==> src/rtl/seg_pipe_adder.sv <==
// Segmented, pipelined adder/subtractor: one SEG-bit segment per stage, then a result register.
// Optional build macro SEG_PIPE_ADDER_SAT_EN clamps sum to the signed limit on overflow.
module seg_pipe_adder #(
    parameter int WIDTH = 16,
    parameter int SEG   = 4
) (
    input  logic             clk,
    input  logic             rst,
    input  logic             in_valid,
    output logic             in_ready,
    input  logic [WIDTH-1:0] a,
    input  logic [WIDTH-1:0] b,
    input  logic             cin,
    input  logic             sub,
    output logic             out_valid,
    input  logic             out_ready,
    output logic [WIDTH-1:0] sum,
    output logic             cout,
    output logic             ovf
);
    localparam int STAGES = WIDTH / SEG;

    // Handshake: a beat moves in on in_valid & in_ready and out on out_valid & out_ready.
    // The whole pipe, bubbles included, advances only when the result slot is empty or drained.
    logic advance;

    logic [WIDTH-1:0] beff;
    logic             c0;

    // Stage inputs (muxed from the previous rank) and combinational segment results
    logic [WIDTH-1:0] sin_a [STAGES];
    logic [WIDTH-1:0] sin_b [STAGES];
    logic [WIDTH-1:0] sin_s [STAGES];
    logic             sin_c [STAGES];
    logic             sin_v [STAGES];
    logic [SEG:0]     seg_res [STAGES];
    logic [WIDTH-1:0] nxt_s [STAGES];

    // Per-stage registers: skewed operands, partial sum, carry, valid
    logic [WIDTH-1:0] op_a [STAGES];
    logic [WIDTH-1:0] op_b [STAGES];
    logic [WIDTH-1:0] ps   [STAGES];
    logic             cy   [STAGES];
    logic             vld  [STAGES];

    logic [WIDTH-1:0] fin_sum;
    logic             fin_cout;
    logic             fin_ovf;
    logic             msb_a;
    logic             msb_b;

    logic [WIDTH-1:0] res_sum;
    logic             res_cout;
    logic             res_ovf;
    logic             res_v;

    assign advance   = !res_v || out_ready;
    assign in_ready  = advance;
    assign out_valid = res_v;
    assign sum       = res_sum;
    assign cout      = res_cout;
    assign ovf       = res_ovf;

    always_comb begin
        beff     = sub ? ~b : b;
        c0       = sub | cin;
        sin_a[0] = a;
        sin_b[0] = beff;
        sin_s[0] = '0;
        sin_c[0] = c0;
        sin_v[0] = in_valid;
        for (int k = 1; k < STAGES; k++) begin
            sin_a[k] = op_a[k-1];
            sin_b[k] = op_b[k-1];
            sin_s[k] = ps[k-1];
            sin_c[k] = cy[k-1];
            sin_v[k] = vld[k-1];
        end
        for (int k = 0; k < STAGES; k++) begin
            seg_res[k] = {1'b0, sin_a[k][k*SEG +: SEG]}
                       + {1'b0, sin_b[k][k*SEG +: SEG]}
                       + {{SEG{1'b0}}, sin_c[k]};
            nxt_s[k] = sin_s[k];
            nxt_s[k][k*SEG +: SEG] = seg_res[k][SEG-1:0];
        end
    end

    // Carry into the MSB is recovered as a ^ beff ^ sum at that bit.
    always_comb begin
        msb_a    = op_a[STAGES-1][WIDTH-1];
        msb_b    = op_b[STAGES-1][WIDTH-1];
        fin_cout = cy[STAGES-1];
        fin_ovf  = (msb_a ^ msb_b ^ ps[STAGES-1][WIDTH-1]) ^ fin_cout;
        fin_sum  = ps[STAGES-1];
`ifdef SEG_PIPE_ADDER_SAT_EN
        if (fin_ovf) begin
            fin_sum = msb_a ? {1'b1, {(WIDTH-1){1'b0}}} : {1'b0, {(WIDTH-1){1'b1}}};
        end
`endif
    end

    always_ff @(posedge clk) begin
        if (rst) begin
            for (int k = 0; k < STAGES; k++) begin
                op_a[k] <= '0;
                op_b[k] <= '0;
                ps[k]   <= '0;
                cy[k]   <= 1'b0;
                vld[k]  <= 1'b0;
            end
            res_v    <= 1'b0;
            res_sum  <= '0;
            res_cout <= 1'b0;
            res_ovf  <= 1'b0;
        end else if (advance) begin
            for (int k = 0; k < STAGES; k++) begin
                op_a[k] <= sin_a[k];
                op_b[k] <= sin_b[k];
                ps[k]   <= nxt_s[k];
                cy[k]   <= seg_res[k][SEG];
                vld[k]  <= sin_v[k];
            end
            res_v <= vld[STAGES-1];
            if (vld[STAGES-1]) begin
                res_sum  <= fin_sum;
                res_cout <= fin_cout;
                res_ovf  <= fin_ovf;
            end
        end
    end

endmodule

==> config.mk <==
export PLATFORM = ihp-sg13g2
export DESIGN_NAME = seg_pipe_adder
export DESIGN_NICKNAME = d
export VERILOG_FILES = /design/src/rtl/seg_pipe_adder.sv
export SDC_FILE = /design/constraint.sdc
export NUM_CORES = 1
export LEC_CHECK = 0
export BUFFER_PORTS_ARGS = -buffer_cell sg13g2_buf_2
export CAP_MARGIN = 20
export CELL_PAD_IN_SITES_DETAIL_PLACEMENT = 1
export CELL_PAD_IN_SITES_GLOBAL_PLACEMENT = 1
export CORE_ASPECT_RATIO = 1.5
export CORE_UTILIZATION = 43
export DETAILED_ROUTE_END_ITERATION = 8
export PLACE_DENSITY = 0.9
export SLEW_MARGIN = 20
export SYNTH_ARGS = -nofsm -noshare
export SYNTH_HDL_FRONTEND = slang
export SYNTH_SLANG_ARGS = --single-unit
==> constraint.sdc <==
create_clock -name clk -period 0.85 [get_ports clk]
set_input_delay 0.0425 -clock clk [delete_from_list [all_inputs] [get_ports clk]]
set_output_delay 0.0425 -clock clk [all_outputs]
set_load 0.02 [all_outputs]
==> qor.txt, run 1 <==
Outcome: complete, but fails checks
Failing checks: fanout limit, setup timing
Starting DRT DRC Count: 572
Finished Core Util: 77.9%
Number of I/O pins: 58
GRT Total Usage: 10.6%
Syn Area/Cell: 16.3 um2
Via count: 6497
Layout cell share with drive strength beyond 1: 49.0%
Routed WL: 39.4 mm
Post-Syn Area: 0.0103 mm2
CTS tree: built
Nets: 1040
Max Slew Vio Count: 0
Pwr dens: 965 mW/mm2
Core area: 0.0233 mm2
WL/cell: 38.9 um
Max-fanout violation count: 1
Final setup viols: 118
Metal4 routed WL: 3.73 mm
Metal2 wire length: 23.2 mm
Clk sink count: 117
Predominant post-synthesis flop cell: dfrbpq_1
Area growth from synthesis to layout: 76.2%
Clock Path Buffers: 3
Most common cell after layout, fill and taps aside: nand2_2
Hpwl dp: 16.4 mm
Crit. End Element: flip-flop
DRC Markers: 0
Mux share of post-synthesis cell area: 0%
DRT Pass-1 Iters: 4
VDD IR max: 20700 uV
Hold Path Sink: ps[0][3]$_SDFFCE_PN0P_
Reg clk slew, reported paths: 30 ps
CTS root buf: buf_8
Setup tns final: -24750 ps
Crit path from: op_b[1][8]$_SDFFCE_PN0P_
Max-cap violations: 0
Critical Path Start Type: flip-flop
Reg2Reg Setup Slack: -430 ps
PortBufs: 57
Critical hold path startpoint: a[2]
Crit path kind: flip-flop to flip-flop
Initial antenna violation count: 1
CP Cell Sequence: o21ai_1 > a21oi_2 > o21ai_1 > o21ai_1 > nor3_1 > nor3_2
# Taps: 0
Total grt overflow: 0
RR Endpoint: ps[2][11]$_SDFFCE_PN0P_
Post-DRT Antenna Nets: 0
Vias in the first global route: 5770
Critical Path AT: 1520 ps
Worst hold path type: input port to flip-flop
Uppermost layer routed: Metal5
Global-route wire length before repair: 43.2 mm
Reg-to-Reg Start: op_b[1][8]$_SDFFCE_PN0P_
Hold Fails Final Rpt: 0
Post-synthesis sequential area ratio: 55.7%
Yosys warning count: 1
Die area: 0.0362 mm2
Crit-path max FO: 4
Slew HR: 88.0%
Count of cell types in the netlist: 27
Hold WS: 108 ps
Most frequent cells in the layout: 143 x nand2_2, 117 x tiehi, 110 x dfrbpq_1, 89 x a21oi_2, 72 x buf_2
Pleak: 0.400 uW
Placed Area: 0.0124 mm2
Pin count of the biggest net entering global routing: 17
Dpl ws: -305 ps
Slowest cell on crit path: nor3_1
# diodes: 0
WHS Path Cells: 5
Worst-Margin Slew: 301 ps
Rows: 49
XOR/XNOR Fraction of Synth Area: 6.20%
Synthesized instance count: 630
Starting Density: 44.2%
Largest stage delay, worst path: 230 ps
Setup WS post-layout: -426 ps
Final cycle utilization of the critical path: 150%
Skew-Pair Late Insertion Delay: 380 ps
H-tree levels: 5
Largest family of logic cells by synthesized area: simple AND/OR/NAND/NOR gates
Most used cell, CP: o21ai_1
Metal3 wire length: 12.4 mm
Worst EP required: 1090 ps
Die height: 225 um
DR vias/cell: 6.42
Reg2Reg Depth: 6
Final Skew: 15.5 ps
Die Wd: 161 um
Fmax: 0.784 GHz
Min cycle time layout: 1280 ps
Synthesized flop and latch total: 117
RePlAce Congestion: 0.494
Unrepaired setup endpoints after global routing: true
Simple-gate share of the synthesized area: 20.7%
Fillcell total: 1259
Post-route cell area: 0.0181 mm2
Number of buffers created by CTS: 49
Compound-Gate Fraction of Synth Area: 12.4%
[where the power goes]
part | internal, uW | total [uW] | switching, uW
logic | 534 | 1230 | 691
registers | 7780 | 7970 | 190
clock network | 5630 | 8310 | 2670
total | 14000 | 17500 | 3560
[area by class of cell]
class                           instances  area [um2]  share of cell area, %
Clock inverter                         11        59.9                  0.330
Clock buffer                           50        1510                   8.33
Multi-Input combinational cell        460        5330                   29.4
Timing Repair Buffer                  248        4570                   25.2
Inverter                                9        79.8                  0.440
Tie cell                              117         849                   4.68
Sequential cell                       117        5740                   31.7
[repair_timing]
| action | 4_1_cts | 5_1_grt |
|---|---|---|
| hold endpoints to repair | 27 | 0 |
| gates cloned | 0 | 0 |
| resized for setup | 88 | 359 |
| hold buffers | 28 | 0 |
| setup endpoints to repair | 116 | 118 |
| setup buffers | 15 | 40 |
| pin swaps | 10 | 89 |
[Yosys cell counts, types with 5 or more instances]
master	count	area share, %
nand2b_1	5	0.44
o21ai_1	22	1.9
nor2b_1	5	0.44
buf_2	13	1.1
inv_1	7	0.37
xor2_1	18	2.5
xnor2_1	26	3.7
buf_8	5	1.1
buf_1	21	1.5
nand2_1	188	13
nor3_1	27	2.4
dfrbpq_1	117	56
a21oi_1	104	9.2
nor2_1	46	3.2
[how the worst max path moves through the flow]
stage	endpoint	depth (start not counted)
floorplan	op_b[0][5]$_SDFFCE_PN0P_	7
detailed placement	cy[0]$_SDFFCE_PN0P_	7
global route	cy[2]$_SDFFCE_PN0P_	7
CTS	in_ready	6
finish	ps[2][11]$_SDFFCE_PN0P_	6
global placement	cy[0]$_SDFFCE_PN0P_	7
[layer usage]
metal	up-vias	track usage (%)
Metal1	2808	-
Metal2	3289	32.8
Metal3	396	11.6
Metal4	4	0.541
Metal5	-	0
[critical path: cells and delay by family, from the launching register on]
kind            cells  cell delay [ps]
compound gates      4              620
simple gates        2              320
flops               1              220
[registers in the layout (all words and copies together), names as in the netlist]
register   count
cy             4
vld            4
cout           1
ovf            1
op_b          25
out_valid      1
ps            40
sum           16
op_a          25
[cell families (layout without fill, tap and decap cells)]
group | Yosys count | in the layout
simple gates | 280 | 280
compound gates | 136 | 136
flops | 117 | 117
buf+inv | 52 | 318
xor+xnor | 44 | 44
other cells | 1 | 117
[metrics by stage]
stage / instances / total power (uW)
finish: 1012 / 17500
global route: 1012 / 17900
CTS: 980 / 16800
detailed placement: 876 / 8670
global placement: 876 / 8620
floorplan: 746 / 8400
Note: power is estimated with default switching activity, not from simulation.
==> inputs of run 2 (changes only) <==
--- a/config.mk
+++ b/config.mk
@@ -10,9 +10,9 @@
 export CELL_PAD_IN_SITES_DETAIL_PLACEMENT = 1
 export CELL_PAD_IN_SITES_GLOBAL_PLACEMENT = 1
 export CORE_ASPECT_RATIO = 1.5
-export CORE_UTILIZATION = 43
+export CORE_UTILIZATION = 44
 export DETAILED_ROUTE_END_ITERATION = 8
-export PLACE_DENSITY = 0.9
+export PLACE_DENSITY = 0.89
 export SLEW_MARGIN = 20
 export SYNTH_ARGS = -nofsm -noshare
 export SYNTH_HDL_FRONTEND = slang
==> constraint.sdc (replaced) <==
create_clock -name clk -period 1.4 [get_ports clk]
set_input_delay 0.07 -clock clk [delete_from_list [all_inputs] [get_ports clk]]
set_output_delay 0.07 -clock clk [all_outputs]
set_load 0.02 [all_outputs]
==> run 2 against run 1 <==
The run ends with fanout limit unresolved. Sequential share of layout area is 10 points higher. Maximum frequency increased by 1.4%. Worst hold slack got worse by 96 ps. Critical path depth unchanged. Register-to-register slack improved by 570 ps. Die area down 1.9%. First-iteration DRC count shrank 56%. Flip-flop and latch count unchanged. Final area shrank 24%. Utilization decreased by 18 points. Critical path type unchanged.
==> qor.txt, run 2 (synthesized netlist as in run 1, its figures left out) <==
Critical Path AT: 1490 ps
Final cycle utilization of the critical path: 89.9%
# Taps: 0
Vias in the first global route: 5309
Number of buffers created by CTS: 49
DR vias/cell: 5.42
NetSw: 1730 uW
RePlAce Congestion: 0.499
Min cycle time layout: 1260 ps
Failing checks: fanout limit
Largest regs: ps x40, op_a x25, op_b x25
Pwr dens: 732 mW/mm2
Crit path kind: flip-flop to flip-flop
GRT Total Usage: 8.77%
Starting Density: 44.7%
Routed WL: 22.1 mm
Area of the multi-input gates: 0.00406 mm2
Biggest register: ps
Post-DRT Antenna Nets: 0
Area growth from synthesis to layout: 33.5%
Slew HR: 88.0%
Sw Share: 17.2%
CTS root buf: buf_8
Clk sink count: 117
Clk pwr share: 47.7%
Setup tns final: 0 ps
Pin count of the biggest net entering global routing: 17
Reg clk slew, reported paths: 20 ps
Comb pwr share: 4.5%
Nets: 944
Max-cap violations: 0
Hold Fails Final Rpt: 0
WL/cell: 24.1 um
Fillcell total: 1560
DRT Pass-1 Iters: 4
Unrepaired setup endpoints after global routing: false
Pleak: 0.565 uW
Reg power frac: 47.7%
Crit-path max FO: 8
Most common cell after layout, fill and taps aside: nand2_1
Clock Path Buffers: 3
Max Slew Vio Count: 0
Critical Path Start Type: flip-flop
Die Wd: 160 um
Final Skew: 35.5 ps
Worst EP required: 1630 ps
Most frequent cells in the layout: 188 x nand2_1, 117 x dfrbpq_1, 117 x tiehi, 104 x a21oi_1, 67 x buf_2
Internal power: 8340 uW
H-tree levels: 5
Starting DRT DRC Count: 249
Fmax: 0.795 GHz
Most used cell, CP: buf_1
Outcome: complete, but fails checks
Largest stage delay, worst path: 200 ps
# diodes: 0
Initial antenna violation count: 0
CP Cell Sequence: nor2b_1 > buf_2 > buf_1 > buf_1 > nand2_1 > a21oi_1
Crit. End Element: flip-flop
Critical path's top delay family: buffers and inverters
Via count: 4956
Die height: 222 um
Worst hold path type: input port to flip-flop
Global-route wire length before repair: 35.7 mm
Rows: 49
Max FFs per register: 40
Hpwl dp: 15.3 mm
Reg2Reg Setup Slack: 140 ps
Skew-Pair Late Insertion Delay: 390 ps
Total grt overflow: 0
VDD IR max: 15700 uV
Finished Core Util: 59.7%
Final setup viols: 0
WP buf/inv: 3
Reg area: 0.00573 mm2
Die area: 0.0356 mm2
Max-fanout violation count: 1
Number of I/O pins: 58
DRC Markers: 0
Layout cell share with drive strength beyond 1: 13.4%
Slowest cell on crit path: nor2b_1
Core area: 0.0230 mm2
PortBufs: 57
CTS tree: built
Worst-Margin Slew: 301 ps
-- run 2: cell types whose count changed in the layout (fill, tap and decap cells not counted), moves of 29 or more --
cell     change
nand2_1    +143
a21oi_1     +87
nor2_2      -29
buf_16      -51
nor2_1      +29
a21oi_2     -87
nand2_2    -143
-- run 2: worst paths after layout --
kind | cells past startpoint | endpoint | start
hold reg to reg | 2 | ps[3][9]$_SDFFCE_PN0P_ | ps[2][9]$_SDFFCE_PN0P_
setup / recovery | 6 | op_a[0][13]$_SDFFCE_PN0P_ | out_valid$_SDFFE_PP0P_
setup reg to reg | 6 | op_a[0][13]$_SDFFCE_PN0P_ | out_valid$_SDFFE_PP0P_
hold / removal | 4 | cy[0]$_SDFFCE_PN0P_ | b[3]
-- run 2: through the flow --
step                      hold WS (ps)  total power [uW]  instance area, um2  cells  setup WS, ps
after floorplan                    180              5090               11100    746           415
after CTS                         4.52             10100               13700    915          90.0
after global routing              43.6             10300               13700    915          17.7
final                             12.0             10100               13700    915           142
after global placement             247              5190               11700    827           231
after detailed placement           252              5220               11700    827           147
-- run 2: power by group through the flow --
stage / Combinational [uW] / Clock (uW) / Sequential (uW)
3_5_place_dp: 383 / 0 / 4830
4_1_cts: 444 / 4830 / 4810
2_1_floorplan: 280 / 0 / 4810
5_1_grt: 513 / 5020 / 4820
6_report: 457 / 4800 / 4800
3_3_place_gp: 362 / 0 / 4830
-- run 2: area by class of cell --
| class | instances | area share, % |
|---|---|---|
| timing repair buffer | 152 | 10.8 |
| sequential | 117 | 41.7 |
| clock inverter | 11 | 0.436 |
| clock buffer | 49 | 10.9 |
| inverter | 9 | 0.409 |
| multi-input combinational | 460 | 29.5 |
| tie | 117 | 6.18 |
-- run 2: tightest hold or removal path, stage by stage --
cell	delay, ps
buf_2	60
nand4_1	100
nand2_1	50
nor4_1	40
-- run 2: routing by layer --
metal	vias to the layer above	routed length [um]	global-route usage (%)
Metal1	2603	-	-
Metal2	2278	14200	27.1
Metal3	75	7420	10.3
Metal4	0	465	0.0783
Metal5	-	0	0
-- run 2: what timing repair did --
| item | 4_1_cts | 5_1_grt |
|---|---|---|
| endpoints found under the setup margin | 0 | 6 |
| resized for setup | 0 | 3 |
| setup buffers | 0 | 0 |
| endpoints found under the hold margin | 29 | 0 |
| hold buffers | 28 | 0 |
==> inputs of run 3 (changes only) <==
--- a/config.mk
+++ b/config.mk
@@ -10,9 +10,9 @@
 export CELL_PAD_IN_SITES_DETAIL_PLACEMENT = 1
 export CELL_PAD_IN_SITES_GLOBAL_PLACEMENT = 1
 export CORE_ASPECT_RATIO = 1.5
-export CORE_UTILIZATION = 44
+export CORE_UTILIZATION = 25
 export DETAILED_ROUTE_END_ITERATION = 8
-export PLACE_DENSITY = 0.89
+export PLACE_DENSITY = 0.6
 export SLEW_MARGIN = 20
 export SYNTH_ARGS = -nofsm -noshare
 export SYNTH_HDL_FRONTEND = slang
==> run 3 against run 2 <==
The flow still finishes with violations (fanout limit). Worst setup slack improved by 45 ps. Non-clock buffer count decreased by 3. Via count shrank 7.7%. Sequential power hardly changed. Die area rose by 60%. Global-route usage fell by 4.0 points. Combinational power fell by 6.1%. Highest routed layer unchanged.
==> qor.txt, run 3 (synthesized netlist as in run 1, its figures left out) <==
Crit path kind: flip-flop to flip-flop
Starting DRT DRC Count: 160
Hold Fails Final Rpt: 0
Setup WS post-layout: 187 ps
Unrepaired setup endpoints after global routing: false
Reg-to-Reg Start: out_valid$_SDFFE_PP0P_
Clk sink count: 117
Global-route wire length before repair: 31.8 mm
Nets: 941
Pwr dens: 725 mW/mm2
Critical Path AT: 1440 ps
Failing checks: fanout limit
Number of I/O pins: 58
Final cycle utilization of the critical path: 86.7%
GRT Total Usage: 4.77%
Die area: 0.0569 mm2
Worst EP required: 1630 ps
Starting Density: 25.4%
Rows: 65
Most frequent cells in the layout: 188 x nand2_1, 117 x dfrbpq_1, 117 x tiehi, 104 x a21oi_1, 69 x buf_2
Largest stage delay, worst path: 230 ps
Max FFs per register: 40
Crit. End Element: flip-flop
Min cycle time layout: 1210 ps
Max-fanout violation count: 1
Routed WL: 19.2 mm
Setup tns final: 0 ps
Layout cell share with drive strength beyond 1: 13.7%
Die height: 284 um
Final setup viols: 0
Critical Path Start Type: flip-flop
Vias in the first global route: 5166
Fmax: 0.824 GHz
WL/cell: 21.0 um
RePlAce Congestion: 0.476
Reg clk slew, reported paths: 20 ps
Crit path from: out_valid$_SDFFE_PP0P_
Final Skew: 5.24 ps
CP Cell Sequence: nor2b_1 > buf_1 > buf_2 > buf_1 > nor3_1 > nor3_1
H-tree levels: 5
Pleak: 1.67 uW
Max-cap violations: 0
Setup bufs post-CTS: 0
Total grt overflow: 0
Max Slew Vio Count: 0
Critical path's top delay family: buffers and inverters
Critical hold path startpoint: cin
DR vias/cell: 5.02
Die Wd: 201 um
Clock Path Buffers: 3
Dpl ws: 180 ps
DRC Markers: 0
Largest regs: ps x40, op_a x25, op_b x25
# diodes: 0
Most common cell after layout, fill and taps aside: nand2_1
Biggest register: ps
Pin count of the biggest net entering global routing: 17
Pwr Total: 9950 uW
Number of buffers created by CTS: 49
CTS tree: built
# Taps: 0
Slew HR: 89.5%
Core area: 0.0406 mm2
Slowest cell on crit path: nor2b_1
Post-DRT Antenna Nets: 0
PortBufs: 57
Skew-Pair Late Insertion Delay: 360 ps
Initial antenna violation count: 0
Fillcell total: 2945
CTS root buf: buf_8
Via count: 4576
Outcome: complete, but fails checks
Hpwl dp: 14.6 mm
Crit-path max FO: 8
Area growth from synthesis to layout: 33.4%
VDD IR max: 20800 uV
DRT Pass-1 Iters: 4
WP buf/inv: 3
Worst-Margin Slew: 264 ps
Worst hold path type: input port to flip-flop
-- run 3: worst paths after layout --
path	cells after the start	slack [ps]	to
setup / recovery	6	190	ps[1][7]$_SDFFCE_PN0P_
hold reg to reg	2	290	ps[0][0]$_SDFFCE_PN0P_
setup reg to reg	6	190	ps[1][7]$_SDFFCE_PN0P_
hold / removal	5	80	ps[0][1]$_SDFFCE_PN0P_
-- run 3: cell type report --
cell class	count	area (um2)	area share, %
flip-flops and latches	117	5730	41.7
clock buffers	49	1500	11.0
repair buffers	149	1480	10.8
tie cells	117	849	6.18
clock inverters	11	59.9	0.436
inverters	9	56.2	0.410
multi-input cells	460	4060	29.5
-- run 3: repair_timing --
| action | CTS | global route |
|---|---|---|
| hold buffers | 28 | 0 |
| endpoints found under the setup margin | 0 | 0 |
| hold endpoints to repair | 27 | 0 |
| gates resized for setup | 0 | 0 |
-- run 3: power breakdown --
group | total (uW) | switching, uW | internal [uW]
Sequential | 4800 | 70.1 | 4730
Clock | 4730 | 1330 | 3400
Combinational | 429 | 225 | 204
-- run 3: metal layers --
metal	GRT usage, %	vias up	wire length, um
Metal5	0	-	0
Metal4	0	0	153
Metal3	7.12	20	7850
Metal2	12.4	1954	11200
Metal1	-	2602	-
-- run 3: metrics by stage --
stage                     utilization, %  instance area, um2  instances  hold slack, ps
final                               33.9               13700        912            76.4
after global routing                33.9               13700        912            93.7
after CTS                           33.9               13700        912            63.0
after detailed placement            28.9               11700        824             253
after global placement              28.9               11700        824             251
after floorplan                        -               11100        746             180
-- run 3: tightest hold or removal path: cells and delay by family --
family | cells | cell delay [ps]
AOI/OAI and AO/OA | 2 | 130
xor gates and xnor gates | 1 | 80
buffers and inverters | 1 | 70
and+or+nand+nor | 1 | 50
